## src/rtl/rram_phase_seq_if.sv

```systemverilog
// Handshake and tile-drive bundle between the training controller and rram_phase_seq.
// RRAM_ABORT_EN adds the controller-driven abort line.
interface rram_phase_seq_if #(
  parameter int ROWS = 12,
  parameter int COLS = 12
);
  logic            start;
  logic [ROWS-1:0] ff_row_mask;
  logic [ROWS-1:0] wl;
  logic [ROWS-1:0] sl;
  logic [COLS-1:0] bl;
  logic            set;
  logic            back;
  logic            label;
  logic            busy;
  logic            done;
  logic [2:0]      phase;
`ifdef RRAM_ABORT_EN
  logic            abort;

  modport master (output start, ff_row_mask, abort,
                  input  wl, sl, bl, set, back, label, busy, done, phase);
  modport slave  (input  start, ff_row_mask, abort,
                  output wl, sl, bl, set, back, label, busy, done, phase);
`else
  modport master (output start, ff_row_mask,
                  input  wl, sl, bl, set, back, label, busy, done, phase);
  modport slave  (input  start, ff_row_mask,
                  output wl, sl, bl, set, back, label, busy, done, phase);
`endif
endinterface

```

## src/rtl/rram_phase_seq.sv

```systemverilog
// Training-pass sequencer for one RRAM crossbar tile: WL enable, SET, feed-forward, error, thermometer update.
// Optional feature macro RRAM_ABORT_EN: abort input forces an in-progress pass straight to DONE.
module rram_phase_seq #(
  parameter int ROWS      = 12,
  parameter int COLS      = 12,
  parameter int PHASE_CYC = 10,
  parameter int UPD_INC   = 4,
  parameter int CNT_W     = 8
) (
  input logic          clk,
  input logic          rst_n,
  rram_phase_seq_if.slave bus
);
  localparam int                 N_STEP   = (COLS + UPD_INC - 1) / UPD_INC;
  localparam int                 K_W      = $clog2(N_STEP + 1);
  localparam logic [CNT_W-1:0]   CNT_LAST = CNT_W'(PHASE_CYC - 1);
  localparam logic [K_W-1:0]     K_LAST   = K_W'(N_STEP);

  typedef enum logic [2:0] {
    IDLE    = 3'd0,
    WL_ON   = 3'd1,
    INIT    = 3'd2,
    FEED    = 3'd3,
    ERR     = 3'd4,
    UPDATE  = 3'd5,
    UPD_END = 3'd6,
    DONE    = 3'd7
  } state_t;

  state_t           r_state, w_state;
  logic [CNT_W-1:0] r_cnt, w_cnt;
  logic [K_W-1:0]   r_k, w_k;
  logic [ROWS-1:0]  r_mask, w_mask;
  logic [ROWS-1:0]  r_wl, w_wl, r_sl, w_sl;
  logic [COLS-1:0]  r_bl, w_bl;
  logic             r_set, w_set, r_back, w_back, r_label, w_label;
  logic             r_busy, w_busy, r_done, w_done;
  logic             w_step_end, w_abort;

  // Sub-step k drives min((k+1)*UPD_INC, COLS) low bitlines; the last sub-step releases them all.
  function automatic logic [COLS-1:0] therm(input logic [K_W-1:0] k);
    logic [COLS-1:0] t;
    int              lim;
    t   = '0;
    lim = (int'(k) + 1) * UPD_INC;
    if (k != K_LAST) begin
      for (int i = 0; i < COLS; i++) t[i] = (i < lim);
    end
    return t;
  endfunction

`ifdef RRAM_ABORT_EN
  assign w_abort = bus.abort;
`else
  assign w_abort = 1'b0;
`endif

  assign w_step_end = (r_cnt == CNT_LAST);

  always_comb begin
    w_state = r_state;
    w_cnt   = r_cnt;
    w_k     = r_k;
    w_mask  = r_mask;
    case (r_state)
      IDLE: begin
        if (bus.start) begin
          w_state = WL_ON;
          w_mask  = bus.ff_row_mask;
          w_cnt   = '0;
          w_k     = '0;
        end
      end
      DONE: w_state = IDLE;
      default: begin
        if (w_abort) begin
          w_state = DONE;
          w_cnt   = '0;
          w_k     = '0;
        end else if (!w_step_end) begin
          w_cnt = r_cnt + 1'b1;
        end else begin
          w_cnt = '0;
          case (r_state)
            WL_ON:   w_state = INIT;
            INIT:    w_state = FEED;
            FEED:    w_state = ERR;
            ERR: begin
              w_state = UPDATE;
              w_k     = '0;
            end
            UPDATE: begin
              if (r_k == K_LAST) w_state = UPD_END;
              else               w_k     = r_k + 1'b1;
            end
            UPD_END: w_state = DONE;
            default: w_state = IDLE;
          endcase
        end
      end
    endcase
  end

  // Outputs are decoded from the next state so they register on the same edge as the transition.
  always_comb begin
    w_wl    = '0;
    w_sl    = '0;
    w_bl    = '0;
    w_set   = 1'b0;
    w_back  = 1'b0;
    w_label = 1'b0;
    w_busy  = 1'b0;
    w_done  = 1'b0;
    case (w_state)
      WL_ON: begin
        w_wl   = '1;
        w_busy = 1'b1;
      end
      INIT: begin
        w_wl   = '1;
        w_set  = 1'b1;
        w_bl   = '1;
        w_busy = 1'b1;
      end
      FEED: begin
        w_wl   = '1;
        w_sl   = w_mask;
        w_busy = 1'b1;
      end
      ERR, UPD_END: begin
        w_wl    = '1;
        w_sl    = w_mask;
        w_label = 1'b1;
        w_busy  = 1'b1;
      end
      UPDATE: begin
        w_wl    = '1;
        w_sl    = w_mask;
        w_label = 1'b1;
        w_back  = 1'b1;
        w_bl    = therm(w_k);
        w_busy  = 1'b1;
      end
      DONE:    w_done = 1'b1;
      default: ;
    endcase
  end

  always_ff @(posedge clk) begin
    if (!rst_n) begin
      r_state <= IDLE;
      r_cnt   <= '0;
      r_k     <= '0;
      r_mask  <= '0;
      r_wl    <= '0;
      r_sl    <= '0;
      r_bl    <= '0;
      r_set   <= 1'b0;
      r_back  <= 1'b0;
      r_label <= 1'b0;
      r_busy  <= 1'b0;
      r_done  <= 1'b0;
    end else begin
      r_state <= w_state;
      r_cnt   <= w_cnt;
      r_k     <= w_k;
      r_mask  <= w_mask;
      r_wl    <= w_wl;
      r_sl    <= w_sl;
      r_bl    <= w_bl;
      r_set   <= w_set;
      r_back  <= w_back;
      r_label <= w_label;
      r_busy  <= w_busy;
      r_done  <= w_done;
    end
  end

  assign bus.wl    = r_wl;
  assign bus.sl    = r_sl;
  assign bus.bl    = r_bl;
  assign bus.set   = r_set;
  assign bus.back  = r_back;
  assign bus.label = r_label;
  assign bus.busy  = r_busy;
  assign bus.done  = r_done;
  assign bus.phase = r_state;
endmodule
```

## src/flat_wrapper.sv

```systemverilog
// flat-port wrapper written by rule: the top's interface ports become plain ports
module rram_phase_seq_flat 
#(
  parameter int ROWS      = 12,
  parameter int COLS      = 12,
  parameter int PHASE_CYC = 10,
  parameter int UPD_INC   = 4,
  parameter int CNT_W     = 8
)
  (clk, rst_n, bus_start, bus_ff_row_mask, bus_wl, bus_sl, bus_bl, bus_set, bus_back, bus_label, bus_busy, bus_done, bus_phase);
  rram_phase_seq_if #(.ROWS(ROWS), .COLS(COLS)) bus_i ();
  input logic clk;
  input logic rst_n;
  input wire logic [$bits(bus_i.start)-1:0] bus_start;
  input wire logic [$bits(bus_i.ff_row_mask)-1:0] bus_ff_row_mask;
  output wire logic [$bits(bus_i.wl)-1:0] bus_wl;
  output wire logic [$bits(bus_i.sl)-1:0] bus_sl;
  output wire logic [$bits(bus_i.bl)-1:0] bus_bl;
  output wire logic [$bits(bus_i.set)-1:0] bus_set;
  output wire logic [$bits(bus_i.back)-1:0] bus_back;
  output wire logic [$bits(bus_i.label)-1:0] bus_label;
  output wire logic [$bits(bus_i.busy)-1:0] bus_busy;
  output wire logic [$bits(bus_i.done)-1:0] bus_done;
  output wire logic [$bits(bus_i.phase)-1:0] bus_phase;
  assign bus_i.start = bus_start;
  assign bus_i.ff_row_mask = bus_ff_row_mask;
  assign bus_wl = bus_i.wl;
  assign bus_sl = bus_i.sl;
  assign bus_bl = bus_i.bl;
  assign bus_set = bus_i.set;
  assign bus_back = bus_i.back;
  assign bus_label = bus_i.label;
  assign bus_busy = bus_i.busy;
  assign bus_done = bus_i.done;
  assign bus_phase = bus_i.phase;
  rram_phase_seq #(.ROWS(ROWS), .COLS(COLS), .PHASE_CYC(PHASE_CYC), .UPD_INC(UPD_INC), .CNT_W(CNT_W)) u_core (.clk(clk), .rst_n(rst_n), .bus(bus_i));
endmodule
```

## config.mk

```make
export PLATFORM = ihp-sg13g2
export DESIGN_NAME = rram_phase_seq_flat
export DESIGN_NICKNAME = d
export VERILOG_FILES = /design/src/rtl/rram_phase_seq_if.sv /design/src/rtl/rram_phase_seq.sv /design/src/flat_wrapper.sv
export SDC_FILE = /design/constraint.sdc
export NUM_CORES = 1
export LEC_CHECK = 0
export ABC_AREA = 1
export BUFFER_PORTS_ARGS = -buffer_cell sg13g2_buf_1
export CORE_ASPECT_RATIO = 1.75
export CORE_UTILIZATION = 54
export DETAILED_ROUTE_END_ITERATION = 8
export GPL_TIMING_DRIVEN = 0
export PLACE_DENSITY = 0.8
export SLEW_MARGIN = 20
export SYNTH_ARGS = -nofsm -noshare
export SYNTH_HDL_FRONTEND = slang
export SYNTH_SLANG_ARGS = --single-unit
export TNS_END_PERCENT = 5
```

## constraint.sdc

```tcl
create_clock -name clk -period 1.4 [get_ports clk]
set_input_delay 0.28 -clock clk [delete_from_list [all_inputs] [get_ports clk]]
set_output_delay 0.28 -clock clk [all_outputs]
set_load 0.1 [all_outputs]
```

* Word-level counts from Yosys, hierarchy flattened
Cells that the tools add are included.
** Word-level totals
- Flip-flop bits (word level) :: 66
- Input bits :: 15
- Output and inout bits :: 44
- Word-level logic and storage cells :: 75
** Cells by class
- Add/sub/neg operators :: 3
- $lt $le $gt $ge :: 12
- Equal/unequal tests :: 18
- Mux-type cells :: 23
- Bitwise operators :: 1
- Reduce and logical (&&, ||, !) cells :: 6
** Operator list (count)
- less-than comparator 4 x 32 -> 1 bit (first input constant) :: 4
- less-than comparator 5 x 32 -> 1 bit (first input constant) :: 4
- less-than comparator 3 x 32 -> 1 bit (first input constant) :: 2
- two-way mux 12 bit :: 4
- less-than comparator 1 x 32 -> 1 bit (first input constant) :: 1
- less-than comparator 2 x 32 -> 1 bit (first input constant) :: 1
- equality test 3 bit (second input constant) :: 8
- one-hot mux 12 bit (2 select lines) :: 1
- one-hot mux 3 bit (6 select lines) :: 1
- two-way mux 8 bit :: 2
- one-hot mux 8 bit (2 select lines) :: 1
- equality test 3 x 2 -> 1 bit (second input constant) :: 4
- two-way mux 3 bit :: 3
- adder 8 x 1 -> 8 bit (second input constant) :: 1
- equality test 8 x 4 -> 1 bit (second input constant) :: 1
- one-hot mux 2 bit (2 select lines) :: 2
- equality test 3 x 1 -> 1 bit (second input constant) :: 2
- two-way mux 2 bit :: 3
- one-hot mux 3 bit (2 select lines) :: 1
- OR reduction 6 bit :: 1
- two-way mux 1 bit :: 5
- inequality test 2 bit (second input constant) :: 2
- AND reduction 2 bit :: 2
- OR reduction 4 bit :: 1
- 6 further kinds :: 6

* Depth between registers and ports, before layout
Gate-level depths: netlist (run 1).
- Depth after elaboration :: 9
- Mapped depth :: 13
- Gate-level depth less buffers :: 12

* Worst setup path after synthesis (run 1)
Ideal clock, no wire load.
- Path type :: flip-flop to flip-flop
- Start :: register u_core.r_state[1] (netlist: u_core.bus.phase[1])
- End :: register u_core.r_sl[0] (netlist: u_core.bus.sl[0])
- Library setup time :: 0.125 ns
- Arrival :: 1.292 ns
- Data required time :: 1.275 ns
- Slack :: -0.017 ns
- Stages on the path, launching flop included :: 12
- Buffers on the path :: 1
- Clock period less this slack :: 1.417 ns
- Path through :: dfrbpq_1 nand2_1 nor2_2 nor2_2 inv_1 nor2_1 nand2b_2 inv_1 nand3_1 nand2_2 buf_8 nor3_2
** Between the ends
- Cells in the longest elaborated chain, start to end :: 7
- Elaborated cells on any way between the ends :: 20
- Classes of those cells :: eq/ne (11); mux (6); reduce/logical (3)
** Ends and longest elaborated chain
- start, declared :: line rram_phase_seq.sv:30 : state_t r_state, w_state;
- start signal, assigned :: line rram_phase_seq.sv:164 : r_state <= w_state;
- equality test 3 bit (tied with other cells) :: line rram_phase_seq.sv:84 : case (r_state)
- one-hot mux 3 bit (6 select lines) :: line rram_phase_seq.sv:84
- two-way mux 3 bit :: line rram_phase_seq.sv:80 : end else if (!w_step_end) begin
- one-hot mux 3 bit (2 select lines) :: line rram_phase_seq.sv:65 : case (r_state)
- equality test 3 x 2 -> 1 bit / equality test 3 bit (equally long branches) :: line rram_phase_seq.sv:114 : case (w_state)
- OR reduction 4 bit (no source line)
- AND reduction 2 bit (no source line)
- end signal, assigned :: line rram_phase_seq.sv:169 : r_sl <= w_sl;
- end, declared :: line rram_phase_seq.sv:34 : logic [ROWS-1:0] r_wl, w_wl, r_sl, w_sl;
Parallel ways exist; a longest one is shown, timed or not.
A chain may end at the register's enable or synchronous reset.

* Final worst setup path (run 1)
- Start :: register u_core.r_cnt[1]
- End :: register u_core.r_sl[11] (netlist: u_core.bus.sl[11])
** Between the ends
- Cells in the longest elaborated chain, start to end :: 6
- Elaborated cells on any way between the ends :: 9
- Classes of those cells :: eq/ne (5); mux (2); reduce/logical (2)
** Ends and longest elaborated chain
- start, declared :: line rram_phase_seq.sv:31 : logic [CNT_W-1:0] r_cnt, w_cnt;
- start signal, assigned :: line rram_phase_seq.sv:165 : r_cnt <= w_cnt;
- equality test 8 x 4 -> 1 bit * :: line rram_phase_seq.sv:58 : assign w_step_end = (r_cnt == CNT_LAST);
- two-way mux 3 bit * :: line rram_phase_seq.sv:80
- one-hot mux 3 bit (2 select lines) * :: line rram_phase_seq.sv:65
- equality test 3 x 2 -> 1 bit / equality test 3 bit (equally long branches) :: line rram_phase_seq.sv:114
- OR reduction 4 bit (no source line) *
- AND reduction 2 bit (no source line) *
Mark *: on every way between the ends. The rest lies on a longest branch, timed or not.

==> results of run 1 <==
-- logic make-up after synthesis --
| group | Yosys count |
|---|---|
| flip-flops | 45 |
| AO/OA/AOI/OAI | 26 |
| XOR/XNOR | 1 |
| AND/OR/NAND/NOR | 132 |
| other | 1 |
| buffers and inverters | 48 |
-- worst paths after layout --
| kind | startpoint | to | slack [ns] | depth (start not counted) |
|---|---|---|---|---|
| worst max-delay path | u_core.r_cnt[1] | u_core.bus.sl[11] | 0.01 | 11 |
| worst min register to register | u_core.r_cnt[2] | u_core.r_cnt[2] | 0.32 | 2 |
| worst max register to register | u_core.r_cnt[1] | u_core.bus.sl[11] | 0.01 | 11 |
| worst min-delay path | rst_n | u_core.r_cnt[0] | 0.30 | 3 |
-- cell type report --
type / count / area, sq um / area share
inverter: 21 / 122 / 0.0237
sequential: 45 / 2220 / 0.433
tie: 45 / 327 / 0.0637
multi-input combinational: 159 / 1480 / 0.288
buffer: 27 / 232 / 0.0453
clock buffer: 13 / 160 / 0.0311
timing repair buffer: 77 / 575 / 0.112
clock inverter: 3 / 16.3 / 0.00318
-- worst reg2reg max path: stages, from the launching register on --
cell and delay (ns):
dfrbpq_2 0.20, nor2_1 0.08, nand2_1 0.09, nor2_2 0.11
a21oi_1 0.09, nand2b_2 0.16, inv_1 0.05, nand3_1 0.13
nand2_2 0.08, buf_8 0.09, buf_4 0.13, nor3_2 0.05
-- power by group through the flow --
| stage | combinational (mW) | sequential, mW | clock, mW |
|---|---|---|---|
| after floorplan | 0.186 | 1.82 | 0 |
| after global placement | 0.241 | 1.81 | 0 |
| after detailed placement | 0.253 | 1.81 | 0 |
| after CTS | 0.257 | 1.78 | 0.578 |
| after global routing | 0.283 | 1.79 | 0.631 |
| final | 0.263 | 1.79 | 0.558 |
-- routing by layer --
metal,share of wire,wire [um],track usage
Metal4,0.026,199,0.00192
Metal5,0,0,0
Metal3,0.32,2400,0.0932
Metal2,0.65,4930,0.219
-- placed cells by master, fill, tap and decap left out --
| master | count |
|---|---|
| buf_1 | 101 |
| tiehi | 45 |
| dfrbpq_1 | 37 |
| nor2_1 | 35 |
| nand2_1 | 29 |
| inv_1 | 20 |
| o21ai_1 | 16 |
| nand2b_1 | 15 |
| nor2_2 | 13 |
| nor3_2 | 11 |
| buf_4 | 11 |
| nand3_1 | 9 |
| dfrbpq_2 | 8 |
| nand2_2 | 7 |
| a21oi_1 | 6 |
| nor3_1 | 6 |
| inv_2 | 4 |
| nor2b_1 | 4 |
| buf_2 | 3 |
| buf_8 | 2 |
| a221oi_1 | 2 |
| nand2b_2 | 1 |
| a21oi_2 | 1 |
| nor4_1 | 1 |
| nor2b_2 | 1 |
| xnor2_1 | 1 |
| a22oi_1 | 1 |
-- timing repair --
action / in CTS / in global routing
setup buffers: 2 / 9
pin swaps: 1 / 2
cloned: 0 / 0
gates resized for setup: 4 / 10
setup endpoints to repair: 9 / 14
-- flip-flops by register name, indices dropped and copies added (netlist names) --
register / count
u_core.bus.phase: 3
u_core.r_mask: 12
u_core.bus.sl: 12
u_core.r_cnt: 8
u_core.bus.done: 1
u_core.bus.back: 1
u_core.bus.wl: 1
u_core.r_k: 2
u_core.bus.set: 1
u_core.bus.label: 1
u_core.bus.bl: 3
-- stage by stage --
stage / util / hold slack (ns) / setup slack, ns
floorplan: - / 0.285 / -0.00684
global placement: 0.673 / 0.316 / 0.143
detailed placement: 0.681 / 0.314 / -0.125
CTS: 0.709 / 0.279 / 0.00644
global route: 0.722 / 0.269 / -0.0725
finish: 0.722 / 0.301 / 0.0133
==> impl_metrics.yaml, run 1 <==
route:
  drc: 0
  routedWlPerCell_um: 19.3
  vias: 1839
  first_pass_iters: 4
  routed_via_density: 4.72
  wirelength_um: 7530
  drt.antenna.violating_nets: 0
  drt_iter0_drc: 90
yosys:
  synth.distinct_cells: 25
  ys_ff_latch: 45
  yosys_warnings: 1
  syn_avg_cell_area_sq_um: 15.9
  synth_comb_area_leader: "simple AND/OR/NAND/NOR gates"
  synth-simple-area-share: 0.298
  synthCells: 253
  seq_area_frac_synth: 0.547
  yosysMostFrequentCell: "dfrbpq_1"
  ys.flop_type: "dfrbpq_1"
  synth_compound_area_frac: 0.0630
  synth_common_cells: "45 x dfrbpq_1, 36 x nor2_1, 30 x nand2_1"
  synth_top_area_share: 0.547
  synth.area.mux_share: 0
  synth_area_leader_cell: "dfrbpq_1"
  synth.top_cells.by_area: "dfrbpq_1 55%, nor2_1 6.5%, nand2_1 5.4%"
  synth_area_sq_um: 4030
  synth-xor-area-share: 0.00360
run_status:
  status: "complete, no violations"
worst_setup_path:
  crit_family: "simple AND/OR/NAND/NOR gates"
  slowest_delay_ns: 0.20
  path_buf_inv: 3
  required_ns: 1.51
  endpoint_kind: "flop"
  crit_slowest_cell: "dfrbpq_2"
  crit_fanout: 8
  worstPathCellList: "nor2_1 -> nand2_1 -> nor2_2 -> a21oi_1 -> nand2b_2 -> inv_1 -> nand3_1 -> nand2_2 -> buf_8 -> buf_4 -> nor3_2"
  critical_path_class: "reg2reg"
  worstPathArrival_ns: 1.49
  startpoint_type: "flop"
die:
  ios: 59
  dieArea_sq_um: 15000
  std_cell_rows: 29
  nWellTaps: 0
  die_h_um: 149
  core_area_sq_um: 7100
  die_w_um: 100
  start_util: 0.568
cells_and_area:
  design_area_sq_um: 5130
  syn_to_final_growth_pct: 27.1
  layout-drive-gt1-share: 0.159
  final_cells: 390
  antenna_cells: 0
  fin_nets: 400
  fillers: 353
timing:
  setup_viol: 0
  setup_tns_ns: 0
  fin_crit_sh: 0.991
  tightestPinTransition_ns: 0.435
  fin_skew_ns: 0.00640
  finalHoldViolations: 0
  max_freq_ghz: 0.721
  maxSlewViolCount: 0
  drv_fanout: 0
  slew_headroom: 0.826
  period_minus_slack_ns: 1.39
power_and_ir_drop:
  power.density_nw_per_um2: 509
  swShare: 0.189
  p_int_mw: 2.11
  p_total_mw: 2.61
  ir_drop_mv: 4.60
  power_switching_mw: 0.494
  seqPwrFrac: 0.685
  pwr-share-clk: 0.214
  p_leak_nw: 145
  power_frac_comb: 0.101
worst_hold_path:
  hold_class: "in2reg"
grt:
  grt_antenna_before_repair: 0
  grt_max_degree: 9
  grt_usage: 0.0751
  grt-ovfl-total: 0
  first_global_vias: 1867
  grt_first_pass_wirelength_um: 11800
clocking:
  clk_latency_ns: 0.23
  clk_transition_reported_paths_ns: 0.05
  numClockSinks: 45
  cts_tree: "done"
  cts_max_path_buffers: 2
  postCtsHoldBufs: 0
  numCtsBuffers: 9
  clockRootBuffer: "buf_4"
  htreeDepth: 3
placement:
  dpl.hpwl_um: 5920
  port_buffers: 58
  routabilityCongestion: 0.474
  postPlaceCellArea_sq_um: 4840
  numPlacedInstances: 363
flow_run:
  drv_cap: 0
(Power assumes the default switching activity.)
==> inputs of run 2 (changes only) <==
--- a/config.mk
+++ b/config.mk
@@ -11,7 +11,7 @@
 export CORE_UTILIZATION = 54
 export DETAILED_ROUTE_END_ITERATION = 8
 export GPL_TIMING_DRIVEN = 0
-export PLACE_DENSITY = 0.8
+export PLACE_DENSITY_LB_ADDON = 0.15
 export SLEW_MARGIN = 20
 export SYNTH_ARGS = -nofsm -noshare
 export SYNTH_HDL_FRONTEND = slang
==> impl_metrics.yaml, run 2 (synthesis results as in run 1) <==
clocking:
  cts_max_path_buffers: 2
  cts_tree: "done"
  numClockSinks: 45
  postCtsHoldBufs: 0
  clockRootBuffer: "buf_4"
  clk_latency_ns: 0.23
  htreeDepth: 3
  numCtsBuffers: 9
  clk_transition_reported_paths_ns: 0.05
route:
  routedWlPerCell_um: 18.9
  vias: 1782
  routed_via_density: 4.63
  drt.antenna.violating_nets: 0
  drc: 0
  drt_iter0_drc: 87
  wirelength_um: 7270
  first_pass_iters: 4
timing:
  period_minus_slack_ns: 1.30
  drv_fanout: 0
  slew_headroom: 0.824
  holdWs_ns: 0.300
  setup_viol: 0
  fin_skew_ns: 0.00788
  fin_crit_sh: 0.927
  maxSlewViolCount: 0
  tightestPinTransition_ns: 0.441
  finalHoldViolations: 0
  max_freq_ghz: 0.770
die:
  dieArea_sq_um: 15000
  start_util: 0.568
  die_h_um: 149
  die_w_um: 100
  core_area_sq_um: 7100
  std_cell_rows: 29
  ios: 59
  nWellTaps: 0
grt:
  grt_max_degree: 9
  grt_first_pass_wirelength_um: 11500
  grt_usage: 0.0724
  first_global_vias: 1803
  grt-ovfl-total: 0
  grt_antenna_before_repair: 0
worst_setup_path:
  reg2regPathDepth: 11
  crit_family: "simple AND/OR/NAND/NOR gates"
  slowest_delay_ns: 0.22
  endpoint_kind: "flop"
  regToRegEndpoint: "u_core.bus.sl[1]"
  crit_top_cell: "nor2_2"
  crit_slowest_cell: "dfrbpq_2"
  required_ns: 1.50
  path_buf_inv: 3
  worstPathArrival_ns: 1.39
  crit_fanout: 8
  rrSetupSlack_ns: 0.10
  startpoint_type: "flop"
  critical_path_class: "reg2reg"
  reg2reg_from: "u_core.r_cnt[3]"
  worstPathCellList: "nand2_2 -> inv_1 -> nand2_1 -> nor2_2 -> a21oi_1 -> nand2b_2 -> nor2_2 -> nor2_2 -> buf_8 -> buf_4 -> nor3_2"
worst_hold_path:
  min_from: "rst_n"
  worstHoldPathCells: 3
  hold_path_end: "u_core.r_cnt[0]"
  hold_class: "in2reg"
placement:
  routabilityCongestion: 0.472
  dpl.hpwl_um: 5870
  port_buffers: 58
run_status:
  status: "complete, no violations"
cells_and_area:
  layout-drive-gt1-share: 0.156
  fin_nets: 395
  mostFrequentLayoutCells: "95 x buf_1, 45 x tiehi, 39 x dfrbpq_1"
  fillers: 382
  final_common_cell: "buf_1"
  utilization: 0.717
  syn_to_final_growth_pct: 26.4
  antenna_cells: 0
power_and_ir_drop:
  power.density_nw_per_um2: 512
  p_leak_nw: 141
  ir_drop_mv: 5.43
flow_run:
  drv_cap: 0
-- run 2: changes by cell type in the layout (fill, tap and decap cells not counted), sizes merged --
cell / delta
buf: -5
-- run 2: worst max path at each step --
stage / start / endpoint / slack [ns] / cells past startpoint
floorplan: u_core.bus.phase[0] / u_core.bus.sl[0] / -0.007 / 11
global placement: u_core.r_cnt[0] / u_core.bus.wl[10] / 0.13 / 12
detailed placement: u_core.r_cnt[0] / u_core.bus.sl[1] / -0.15 / 13
CTS: u_core.r_cnt[0] / u_core.bus.sl[1] / 0.01 / 13
global route: u_core.r_cnt[2] / u_core.bus.sl[1] / -0.006 / 13
finish: u_core.r_cnt[3] / u_core.bus.sl[1] / 0.10 / 11
-- run 2: layout make-up --
class | instances | area, sq um | share of cell area
Buffer | 27 | 232 | 0.0456
Clock buffer | 13 | 160 | 0.0313
Clock inverter | 3 | 16.3 | 0.00320
Inverter | 21 | 120 | 0.0235
Multi-Input combinational cell | 159 | 1480 | 0.290
Sequential cell | 45 | 2220 | 0.435
Tie cell | 45 | 327 | 0.0641
Timing Repair Buffer | 72 | 550 | 0.108
-- run 2: worst min-delay path, delay by kind of cell --
| family | cells | cell delay, ns |
|---|---|---|
| AO/OA/AOI/OAI | 1 | 0.06 |
| buffers and inverters | 1 | 0.12 |
| AND/OR/NAND/NOR | 1 | 0.03 |
-- run 2: timing repair --
item | 4_1_cts | 5_1_grt
endpoints found under the hold margin | 0 | 0
pin swaps | 2 | 2
setup endpoints to repair | 9 | 12
gates resized for setup | 5 | 8
setup buffers | 2 | 4
-- run 2: metrics by stage --
step	power [mW]	setup TNS, ns	cell area [sq um]	instances	setup WS (ns)
floorplan	2.00	-0.0616	4360	297	-0.00684
global placement	2.05	0	4780	355	0.128
detailed placement	2.06	-1.16	4840	363	-0.146
CTS	2.62	0	5040	381	0.0131
global route	2.70	-0.00613	5100	385	-0.00613
finish	2.61	0	5100	385	0.102
-- run 2: routing by layer --
| metal | routed length [um] | track usage | part of all wire | vias up |
|---|---|---|---|---|
| Metal1 | - | - | - | 1031 |
| Metal2 | 4670 | 0.213 | 0.64 | 728 |
| Metal3 | 2450 | 0.0894 | 0.34 | 23 |
| Metal4 | 153 | 0 | 0.021 | 0 |
| Metal5 | 0 | 0 | 0 | - |
-- run 2: report_power, final --
part	internal [mW]	total, mW	switching (mW)
Clock	0.275	0.565	0.290
Sequential	1.77	1.79	0.0110
Combinational	0.0645	0.261	0.197
Total	2.11	2.61	0.497
==> inputs of run 3 (changes only) <==
--- a/config.mk
+++ b/config.mk
@@ -8,7 +8,7 @@
 export ABC_AREA = 1
 export BUFFER_PORTS_ARGS = -buffer_cell sg13g2_buf_1
 export CORE_ASPECT_RATIO = 1.75
-export CORE_UTILIZATION = 54
+export CORE_UTILIZATION = 45
 export DETAILED_ROUTE_END_ITERATION = 8
 export GPL_TIMING_DRIVEN = 0
 export PLACE_DENSITY_LB_ADDON = 0.15
==> impl_metrics.yaml, run 3 (synthesis results as in run 1) <==
run_status:
  status: "complete, no violations"
power_and_ir_drop:
  power_switching_mw: 0.496
  pwr-share-clk: 0.216
  power.density_nw_per_um2: 508
  ir_drop_mv: 8.82
  power_frac_comb: 0.100
  p_int_mw: 2.12
  p_leak_nw: 233
  p_total_mw: 2.61
  swShare: 0.190
  seqPwrFrac: 0.684
worst_setup_path:
  crit_fanout: 8
  rrSetupSlack_ns: 0.13
  startpoint_type: "flop"
  critical_path_class: "reg2out"
  endpoint_kind: "primary output"
  regToRegEndpoint: "u_core.bus.sl[3]"
  reg2reg_from: "u_core.bus.phase[2]"
  required_ns: 1.12
  reg2regPathDepth: 7
  worstPathArrival_ns: 1.00
placement:
  port_buffers: 58
  postPlaceCellArea_sq_um: 4840
  routabilityCongestion: 0.474
  numPlacedInstances: 363
  dpl.hpwl_um: 5870
  dp_slack_ns: -0.115
die:
  dieArea_sq_um: 17100
  nWellTaps: 0
  start_util: 0.469
  core_area_sq_um: 8590
  std_cell_rows: 32
  ios: 59
  die_w_um: 107
  die_h_um: 160
cells_and_area:
  mostFrequentLayoutCells: "102 x buf_1, 45 x tiehi, 37 x dfrbpq_1"
  seqCellArea_sq_um: 2220
  fillers: 503
  multi_input_area_sq_um: 1480
  layout-drive-gt1-share: 0.154
  antenna_cells: 0
  design_area_sq_um: 5140
  utilization: 0.598
  final_common_cell: "buf_1"
  fin_nets: 400
  final_cells: 390
  syn_to_final_growth_pct: 27.5
timing:
  drv_fanout: 0
  max_freq_ghz: 0.782
  maxSlewViolCount: 0
  setup_viol: 0
  finalHoldViolations: 0
  finalWorstSetupSlack_ns: 0.121
  tightestPinTransition_ns: 0.454
  slew_headroom: 0.819
  fin_crit_sh: 0.913
  rsz0062_at_grt: "no"
  fin_skew_ns: 0.00661
  period_minus_slack_ns: 1.28
grt:
  grt_usage: 0.0640
  first_global_vias: 1798
  grt-ovfl-total: 0
  grt_antenna_before_repair: 0
  grt_first_pass_wirelength_um: 11800
  grt_max_degree: 9
clocking:
  htreeDepth: 3
  clockRootBuffer: "buf_4"
  numClockSinks: 45
  cts_tree: "done"
  postCtsHoldBufs: 0
  clk_transition_reported_paths_ns: 0.05
  cts_max_path_buffers: 2
  numCtsBuffers: 9
  clk_latency_ns: 0.23
route:
  drt.antenna.violating_nets: 0
  wirelength_um: 7400
  routed_via_density: 4.67
  drc: 0
  routedWlPerCell_um: 19.0
  first_pass_iters: 4
  vias: 1822
  drt_iter0_drc: 118
worst_hold_path:
  worstHoldPathCells: 3
  hold_path_end: "u_core.r_cnt[0]"
  hold_class: "in2reg"
  min_from: "rst_n"
flow_run:
  drv_cap: 0
==> run 3: cell types whose count changed in the layout (fill, tap and decap cells not counted) <==
| cell | before | now |
|---|---|---|
| buf_1 | 95 | 102 |
| buf_2 | 4 | 2 |
| buf_4 | 10 | 9 |
| buf_8 | 3 | 4 |
| dfrbpq_1 | 39 | 37 |
| dfrbpq_2 | 6 | 8 |
==> run 3: power by group through the flow <==
| stage | Combinational (mW) | Clock [mW] | Sequential, mW |
|---|---|---|---|
| detailed placement | 0.253 | 0 | 1.81 |
| CTS | 0.256 | 0.593 | 1.78 |
| global placement | 0.242 | 0 | 1.81 |
| floorplan | 0.186 | 0 | 1.82 |
| global route | 0.284 | 0.629 | 1.79 |
| finish | 0.262 | 0.564 | 1.79 |
==> run 3: per-layer routing <==
metal	track usage	wire, um	share of wire
Metal4	0	222	0.030
Metal5	0	0	0
Metal3	0.0785	2520	0.34
Metal2	0.188	4660	0.63
==> run 3: final cells by class <==
type	count	area share
timing repair buffer	77	0.115
clock inverter	3	0.00318
inverter	21	0.0233
tie	45	0.0635
buffer	27	0.0452
multi-input combinational	159	0.287
sequential	45	0.432
clock buffer	13	0.0311
==> run 3: worst max-delay path by stage <==
stage | startpoint | endpoint | cells after the start
4_1_cts | u_core.r_cnt[3] | u_core.bus.sl[1] | 12
3_5_place_dp | u_core.r_cnt[0] | u_core.bus.sl[1] | 12
5_1_grt | u_core.r_cnt[1] | u_core.bus.sl[5] | 11
6_report | u_core.bus.wl[10] | bus_wl[3] | 3
2_1_floorplan | u_core.bus.phase[0] | u_core.bus.sl[0] | 11
3_3_place_gp | u_core.r_cnt[0] | u_core.bus.wl[10] | 12
==> run 3: per-stage QoR <==
| stage | hold WS (ns) | TNS [ns] |
|---|---|---|
| 3_5_place_dp | 0.328 | -0.912 |
| 5_1_grt | 0.282 | 0 |
| 2_1_floorplan | 0.285 | -0.0616 |
| 6_report | 0.293 | 0 |
| 4_1_cts | 0.277 | 0 |
| 3_3_place_gp | 0.321 | 0 |
==> run 3: worst max-delay path: stages (launching register included) <==
cell	delay, ns
dfrbpq_1	0.19
buf_1	0.13
buf_1	0.10
buf_1	0.35
==> run 3: repair_timing <==
action	CTS	global route
pin swaps	1	5
setup buffers	2	9
gates resized for setup	4	10
gates cloned	0	0
setup endpoints to repair	9	9
